### config.mk
export PLATFORM = ihp-sg13g2
export DESIGN_NAME = sass_receiver
export DESIGN_NICKNAME = d
export VERILOG_FILES = /design/src/rtl/sass_receiver.sv
export SDC_FILE = /design/constraint.sdc
export NUM_CORES = 1
export LEC_CHECK = 0
export BUFFER_PORTS_ARGS = -buffer_cell sg13g2_buf_1
export CAP_MARGIN = 20
export CORE_MARGIN = 22
export CORE_UTILIZATION = 54
export DETAILED_ROUTE_END_ITERATION = 6
export MAX_ROUTING_LAYER = Metal4
export PLACE_DENSITY = 0.77
export SLEW_MARGIN = 20
export SYNTH_ARGS = -nofsm -noshare
export SYNTH_HDL_FRONTEND = slang
export SYNTH_SLANG_ARGS = --single-unit
### constraint.sdc
create_clock -name clk -period 1.3 [get_ports clk]
set_clock_uncertainty 0.1 [all_clocks]
set_input_delay 0.13 -clock clk [delete_from_list [all_inputs] [get_ports clk]]
set_output_delay 0.13 -clock clk [all_outputs]
set_load 0.02 [all_outputs]
### src/rtl/sass_receiver.sv
// SASS single-wire serial receiver: start 0, DATA_L bits LSB first, end 0, idle high.
// Optional macro SASS_R_FERR_EN adds a `ferr` pulse for framing errors and rejected glitches.
module sass_receiver #(
    parameter int DATA_L = 8,
    parameter int T      = 300,
    parameter int CLK_F  = 50_000_000,
    parameter int RANGE  = 1_000_000
) (
    input  logic              clk,
    input  logic              rst,
    input  logic              s,
    output logic              avl,
    output logic [DATA_L-1:0] data
`ifdef SASS_R_FERR_EN
    ,
    output logic              ferr
`endif
);

    // 5e7 * 300 does not fit in 32 bits, so the bit time is derived in 64-bit arithmetic.
    localparam longint unsigned T_D64 = (64'(CLK_F) * 64'(T)) / 64'(RANGE);
    localparam int T_D = int'(T_D64);
    localparam int CW  = $clog2(T_D);
    localparam int IW  = (DATA_L > 1) ? $clog2(DATA_L) : 1;

    localparam logic [CW-1:0] HALF_LAST = CW'(T_D / 2 - 1);
    localparam logic [CW-1:0] BIT_LAST  = CW'(T_D - 1);
    localparam logic [IW-1:0] IDX_LAST  = IW'(DATA_L - 1);

    typedef enum logic [2:0] {
        S_IDLE,
        S_START,
        S_DATA,
        S_STOP,
        S_WAIT_HI
    } state_t;

    state_t              state_q, state_d;
    logic                sync_q, ss_q;
    logic [CW-1:0]       cnt_q, cnt_d;
    logic [IW-1:0]       idx_q, idx_d;
    logic [DATA_L-1:0]   shift_q, shift_d;
    logic [DATA_L-1:0]   data_q, data_d;
    logic                avl_q, avl_d;

    always_ff @(posedge clk) begin
        if (rst) begin
            sync_q  <= 1'b1;
            ss_q    <= 1'b1;
            state_q <= S_IDLE;
            cnt_q   <= '0;
            idx_q   <= '0;
            shift_q <= '0;
            data_q  <= '0;
            avl_q   <= 1'b0;
        end else begin
            sync_q  <= s;
            ss_q    <= sync_q;
            state_q <= state_d;
            cnt_q   <= cnt_d;
            idx_q   <= idx_d;
            shift_q <= shift_d;
            data_q  <= data_d;
            avl_q   <= avl_d;
        end
    end

    always_comb begin
        state_d = state_q;
        cnt_d   = cnt_q;
        idx_d   = idx_q;
        shift_d = shift_q;
        data_d  = data_q;
        avl_d   = 1'b0;
        unique case (state_q)
            S_IDLE: begin
                if (!ss_q) begin
                    state_d = S_START;
                    cnt_d   = '0;
                end
            end
            // Half a bit later the start bit must still be low, otherwise it was a glitch.
            S_START: begin
                if (cnt_q == HALF_LAST) begin
                    cnt_d = '0;
                    if (!ss_q) begin
                        state_d = S_DATA;
                        idx_d   = '0;
                    end else begin
                        state_d = S_IDLE;
                    end
                end else begin
                    cnt_d = cnt_q + 1'b1;
                end
            end
            S_DATA: begin
                if (cnt_q == BIT_LAST) begin
                    cnt_d          = '0;
                    shift_d[idx_q] = ss_q;
                    if (idx_q == IDX_LAST) begin
                        state_d = S_STOP;
                    end else begin
                        idx_d = idx_q + 1'b1;
                    end
                end else begin
                    cnt_d = cnt_q + 1'b1;
                end
            end
            S_STOP: begin
                if (cnt_q == BIT_LAST) begin
                    cnt_d   = '0;
                    state_d = S_WAIT_HI;
                    if (!ss_q) begin
                        data_d = shift_q;
                        avl_d  = 1'b1;
                    end
                end else begin
                    cnt_d = cnt_q + 1'b1;
                end
            end
            // The low tail of the end bit must not be mistaken for a new start bit.
            S_WAIT_HI: begin
                if (ss_q) begin
                    state_d = S_IDLE;
                end
            end
            default: begin
                state_d = S_IDLE;
            end
        endcase
    end

    assign avl  = avl_q;
    assign data = data_q;

`ifdef SASS_R_FERR_EN
    logic ferr_q;

    always_ff @(posedge clk) begin
        if (rst) begin
            ferr_q <= 1'b0;
        end else begin
            ferr_q <= ss_q && (((state_q == S_START) && (cnt_q == HALF_LAST)) ||
                               ((state_q == S_STOP)  && (cnt_q == BIT_LAST)));
        end
    end

    assign ferr = ferr_q;
`endif

endmodule

# Yosys cells after proc, flatten, opt, wreduce, memory -nomap -nowiden
# Cells that the tools add are included.
totals:
  reg_bits: 39
  output_inout_bits: 9
  elab_cells: 62
  input_bits: 3
op_classes:
  n_addsub: 2
  muxes: 21
  n_lt_le_gt_ge: 2
  eq_ne: 15
  reduce_logical: 11
  bitwise: 3
ops:
  columns: ["cell", "n"]
  rows:
  - ["$mux 14", 3]
  - ["$pmux 14 s3", 1]
  - ["$mux 3", 10]
  - ["$ne 2x2->1 const B", 8]
  - ["$pmux 3 s5", 1]
  - ["$add 14x1->14 const B", 1]
  - ["$eq 14x13->1 const B", 1]
  - ["$eq 14x14->1 const B", 1]
  - ["$bwmux 8", 1]
  - ["$eq 3x2->1 const B", 2]
  - ["$eq 3x3->1 const B", 2]
  - ["$pmux 3 s2", 1]
  - ["$reduce_and 6->1", 1]
  - ["$reduce_and 5->1", 1]
  - ["$lt 3x4->1 const B", 1]
  - ["$reduce_and 2->1", 2]
  - ["$add 3x1->3 const B", 1]
  - ["$demux 1 s3", 1]
  - ["$eq 3x1->1 const B", 1]
  - ["$ge 3x1->1 const B", 1]
  - ["$logic_not 3->1", 1]
  - ["$not 1->1", 3]
  - ["$reduce_and 3->1", 1]
  - ["$reduce_bool 3->1", 1]
  - ["other kinds (6)", 7]

# Depth between registers and ports, before layout
# Gate-level depths: netlist of the first run.
logic_depth:
  word_depth: 5
  depth_mapped: 7

# Worst setup path before layout of the first run
# No wires, ideal clock.
synth_path:
  path_type: "register to register"
  start: "register cnt_q[4]"
  end: "register idx_q[2]"
  setup_time_ps: 138
  path_stages_with_launch: 7
  setup_slack_ps: 90
  arrival_ps: 972
  cell_sequence: "dfrbpq_1 nand2b_1 nor4_2 buf_8 a21oi_2 or4_1 a221oi_1"
synth_via:
  elab_chain_len: 3
synth_lines:
  columns: ["element", "line", "rtl"]
  rows:
  - ["from (decl)", "40", "logic [CW-1:0] cnt_q, cnt_d;"]
  - ["from (signal assigned)", "60", "cnt_q <= cnt_d;"]
  - ["$eq 14x14->1 / $eq 14x13->1 (equally long branches)", "97, 84", null]
  - ["$ne 2x2->1 (no source line)", null, null]
  - ["$reduce_and 5->1 (no source line) *", null, null]
  - ["to (signal assigned)", "61", "idx_q <= idx_d;"]
  - ["to (decl)", "41", "logic [IW-1:0] idx_q, idx_d;"]
# Every way passes the cells marked *; elsewhere a longest branch is shown, timed or not.
# A chain may end at the register's enable or synchronous reset.

# Worst setup path in the final report of the first run
layout_path:
  start: "register cnt_q[2]"
  end: "register idx_q[2]"
# Same word-level chain as after synthesis.

==> metrics.txt, run 1 <==
outcome finished, violations left; failing checks setup timing; worst stage delay on the critical path 0.21 ns; post-synthesis sequential area ratio 0.491; antenna-violating nets left 0; core area 7030 sq um; post-synth cell types 34; # placed instances 291; Reg2Reg Setup Slack -0.003 ns; diode count 0; Layout Nets 313; die height 129 microns; top-count cell post-synth dfrbpq_1; Leakage Power 168 nW; # clock sinks 39; worst-path cell chain nand3_1 > nor3_2 > buf_2 > a21oi_2 > or4_1 > a221oi_1; register area 1920 sq um; wire length per cell 20.7 microns; crit start category flip-flop; Die X 129 microns; Setup Viol. Count Final 2; Num CTS Buffers 9; share of cells above drive strength 1 0.139; worst-path fanout max 4; Via density 5.78; Max-Cap Viols 0; synth top area cells dfrbpq_1 (49%), mux2_1 (6.1%), nor3_1 (4.7%); R2R Path End idx_q[2]; hold_ws 0.0608 ns; clock latency on the worst-skew pair 0.23 ns; Syn. warnings 1; crit path from cnt_q[2]; drt first pass iters 4; # DRC 0; commonest cells in the synthesized netlist dfrbpq_1 (39), nor3_1 (20), and2_1 (16); Overflow after GRT 0; Power Total 2.65 mW; tap cells 0; global-route wire length before repair 10.2 mm; Layout area overhead 18.9%; Place WS -0.00858 ns; hold crit path type input port to flip-flop; Layout Utilization 0.658; Routed WL 6.39 mm; Clk pin slew, worst setup/hold paths 0.05 ns; via count 1787; Post-synth top flop dfrbpq_1; number of core rows 22; Reg2Reg Depth 6; maximum vdd ir drop 4.43 mV; Metal4 wire len 169 microns; 1st-iter DRT viols 92; Tightest Pin Transition 0.237 ns; largest net degree at the start of global routing 9; Die Footprint 16600 sq um; Avg Inst Size Synth 17.3 sq um; num ports 12; Top Metal Used Metal4; WP data required 1.29 ns; Setup CP Type flip-flop to flip-flop; Metal2 Wirelength 3.39 mm; antenna violations before repair 0; Netlist Area Pre-Place 3890 sq um; critical path arrival 1.29 ns; min-delay src rst; max-fanout violation count 0; placed wire-length estimate 4.74 mm; fin area 4620 sq um; Synth Register Bits 39; CTS H-tree depth 3; fmax 0.767 GHz; cell depth of the worst min-delay path 2; Filler cells 356; Setup WS post-layout -0.00331 ns; Critical Path Sink Type flip-flop; Final TNS setup -0.00344 ns; Slew Limit Headroom 0.906; Yosys top cell by area dfrbpq_1; Initial Utilization 0.553; CTS tree built; Mapped Cells 225; Final Max Tran Viols 0; worst hold endpoint cnt_q[3]; vias in the first global route 1790; GRT Total Usage 0.0782; GPL Wtd Cong 0.575; Placed Area 4320 sq um; Final Hold Fails 0; area share of the largest cell type after synthesis 0.491; origin of the critical flop-to-flop path cnt_q[2]; RSZ-0062 raised after global routing yes; slowest CP cell dfrbpq_2; Root Driver buf_4; min cycle time layout 1.30 ns; Port Buffers 11; fin crit share 1.00; Cell Pwr Density 573 nW/um^2; Multi-input gate area 1820 sq um; Layout Cells excl Fill 309; Detail Route Metal3 WL 2.83 mm; CTS max path bufs 2
[routing by layer]
layer / GRT usage / vias up
Metal5: - / -
Metal4: 0 / 0
Metal3: 0.0866 / 49
Metal2: 0.145 / 789
Metal1: - / 949
[layout by cell type, fill, tap and decap left out, types with 4 or more instances in the layout]
master    instances
inv_1             7
dfrbpq_2          7
tiehi            39
a21oi_2           4
nor3_1           20
nand3_1          12
nand2b_1          7
xnor2_1          11
buf_4            12
dfrbpq_1         32
buf_1            36
or2_1             4
and2_1           16
nand2_1          11
mux2_1           13
nor2_1           12
nor4_2            5
a21oi_1           9
nand4_1          10
o21ai_1           8
buf_2             8
[critical path, delay by kind of cell (launching register included)]
| family | cells | cell delay (ns) |
|---|---|---|
| and+or+nand+nor | 3 | 0.50 |
| DFF | 1 | 0.21 |
| buffers and inverters | 1 | 0.16 |
| AOI/OAI and AO/OA | 2 | 0.19 |
[state kept, by name, indices dropped and copies added, names as in the netlist]
| name | count |
|---|---|
| idx_q | 3 |
| state_q | 3 |
| cnt_q | 14 |
| data | 8 |
| sync_q | 1 |
| shift_q | 8 |
| ss_q | 1 |
| avl | 1 |
[kinds of logic (layout without fill, tap and decap cells)]
logic type             count (synthesis)  count (layout)  synth area share
XOR/XNOR                              14              14            0.0523
flip-flops                            39              39             0.491
multiplexers                          13              13            0.0607
other                                  1              39           0.00187
buffers and inverters                 20              66            0.0490
AO/OA/AOI/OAI                         26              26            0.0690
AND/OR/NAND/NOR                      112             112             0.276
[repair_timing]
action,CTS,global route
pin swaps,1,6
gates resized for setup,2,19
endpoints found under the setup margin,7,28
hold endpoints to repair,1,0
hold buffers,1,0
setup buffers,1,6
[how the worst max path moves through the flow]
stage | cells after the start | slack (ns) | endpoint
final | 6 | -0.003 | idx_q[2]
after global routing | 6 | -0.06 | idx_q[2]
after CTS | 5 | 0.008 | shift_q[1]
after detailed placement | 6 | -0.009 | shift_q[6]
after global placement | 5 | 0.03 | shift_q[1]
after floorplan | 6 | 0.09 | idx_q[2]
[power breakdown]
part           switching [mW]  total, mW  internal (mW)
logic                   0.265      0.415          0.151
clock network           0.270      0.526          0.256
registers              0.0289       1.71           1.68
total                   0.564       2.65           2.08
[final cells by class]
cell class              count  share of cell area
clock buffers               9              0.0283
clock inverters             1             0.00118
multi-input cells         165               0.394
repair buffers             49              0.0903
flip-flops and latches     39               0.416
inverters                   7             0.00863
tie cells                  39              0.0612
No activity file was read; power rests on OpenSTA's default activity.
==> run 2, diff against run 1 <==
CORE_UTILIZATION = 40   (was 54)
PLACE_DENSITY = default   (was 0.77)
==> run 2 against run 1 <==
Compared with the run above:
- the flow now finishes without violations
- die area up 22%
- worst hold slack better by 0.0041 ns
- count of clock-buffer cells in the layout unchanged
- routed wire length increased by 4.5%
- critical path type unchanged
- flip-flop and latch count is the same
- register-to-register slack barely moved
- maximum frequency is 1.1% higher
- sequential share of layout area fell by 0.87 points
- first-iteration DRC count decreased by 13%
==> metrics.txt, run 2 (synthesis gave the netlist of run 1 again) <==
outcome completed; num ports 12; fmax 0.776 GHz; max-fanout violation count 0; drt first pass iters 4; Critical Path End shift_q[0]; R2R Path End shift_q[0]; Critical Path Sink Type flip-flop; origin of the critical flop-to-flop path cnt_q[10]; register area 1920 sq um; CTS H-tree depth 3; share of cells above drive strength 1 0.147; Routed WL 6.68 mm; Final Hold Fails 0; fin area 4710 sq um; Top Metal Used Metal4; tap cells 0; Detail Route Metal3 WL 2.94 mm; Filler cells 542; fin crit share 0.992; Top reg by flops cnt_q; commonest non-fill, non-tap cell in the layout buf_1; worst-path fanout max 7; Die Footprint 20300 sq um; # clock sinks 39; die height 143 microns; number of core rows 25; Tightest Pin Transition 0.269 ns; Final Max Tran Viols 0; 1st-iter DRT viols 80; Reg2Reg Setup Slack 0.01 ns; Layout Utilization 0.506; hold crit path type input port to flip-flop; Metal2 Wirelength 3.65 mm; vias in the first global route 1882; Setup CP Type flip-flop to flip-flop; largest net degree at the start of global routing 9; Reg2Reg Depth 6; Max-Cap Viols 0; wire length per cell 21.3 microns; Overflow after GRT 0; Leakage Power 306 nW; core area 9300 sq um; Root Driver buf_4; Multi-input gate area 1880 sq um; Setup Viol. Count Final 0; Port Buffers 11; # DRC 0; CTS max path bufs 2; GPL Wtd Cong 0.592; RSZ-0062 raised after global routing yes; crit path from cnt_q[10]; maximum vdd ir drop 4.87 mV; Num CTS Buffers 9; Metal4 wire len 94 microns; critical path arrival 1.29 ns; placed wire-length estimate 4.95 mm; Die X 143 microns; global-route wire length before repair 11.1 mm; Cell Pwr Density 578 nW/um^2; crit start category flip-flop; Slew Limit Headroom 0.893; Placed Area 4370 sq um; CTS tree built; max reg flops 14; diode count 0; cell depth of the worst min-delay path 3; Clk pin slew, worst setup/hold paths 0.04 ns; Layout area overhead 21.1%; WP data required 1.30 ns; most frequent cells in the layout buf_1 (40), tiehi (39), dfrbpq_1 (35), and2_1 (16), nor3_1 (15); antenna violations before repair 0; Via density 5.61; antenna-violating nets left 0; Layout Nets 317; Final TNS setup 0 ns; via count 1755; clock latency on the worst-skew pair 0.23 ns; Initial Utilization 0.418; min cycle time layout 1.29 ns; GRT Total Usage 0.0692
## run 2: cell count changes in the layout (fill, tap and decap cells not counted), moves of 2 or more
cell / change
buf_1: +4
dfrbpq_1: +3
dfrbpq_2: -3
nor3_1: -5
nor3_2: +5
nor4_1: -2
nor4_2: +2
## run 2: worst min path at each step
stage            from    endpoint
5_1_grt           rst  state_q[0]
2_1_floorplan       s      sync_q
3_5_place_dp   sync_q        ss_q
4_1_cts           rst  state_q[0]
6_report          rst  state_q[0]
3_3_place_gp   sync_q        ss_q
## run 2: worst max-delay path: stages, from the launching register on
cell and delay (ns):
dfrbpq_2 0.20, or2_1 0.11, nor4_2 0.19, buf_2 0.16
and3_2 0.20, nand3_1 0.10, a21oi_1 0.09
## run 2: area by class of cell
class | instances | share of cell area
inverter | 7 | 0.00848
tie | 39 | 0.0601
sequential | 39 | 0.407
clock buffer | 9 | 0.0277
timing repair buffer | 53 | 0.0960
clock inverter | 1 | 0.00116
multi-input combinational | 165 | 0.399
## run 2: metrics by stage
| step | total power [mW] | instances | setup slack (ns) | hold WS, ns |
|---|---|---|---|---|
| after detailed placement | 2.14 | 295 | -0.00429 | 0.178 |
| after global placement | 2.14 | 295 | -0.0104 | 0.175 |
| after CTS | 2.68 | 307 | 0.00324 | 0.0586 |
| final | 2.72 | 313 | 0.0108 | 0.0648 |
| after floorplan | 1.98 | 263 | 0.0900 | 0.135 |
| after global routing | 2.84 | 313 | -0.0702 | 0.0611 |
## run 2: timing repair
action / in CTS / in global routing
pin swaps: 1 / 10
setup buffers: 1 / 6
resized for setup: 2 / 18
endpoints found under the setup margin: 6 / 32
hold buffers: 1 / 0
hold endpoints to repair: 1 / 0
## run 2: per-layer routing
layer	track usage	up-vias
Metal4	0.00165	0
Metal5	-	-
Metal1	-	963
Metal2	0.126	770
Metal3	0.0777	22
## run 2: power by group
part | switching (mW) | internal, mW | total (mW)
combinational | 0.297 | 0.191 | 0.487
sequential | 0.0290 | 1.68 | 1.70
clock | 0.276 | 0.256 | 0.532
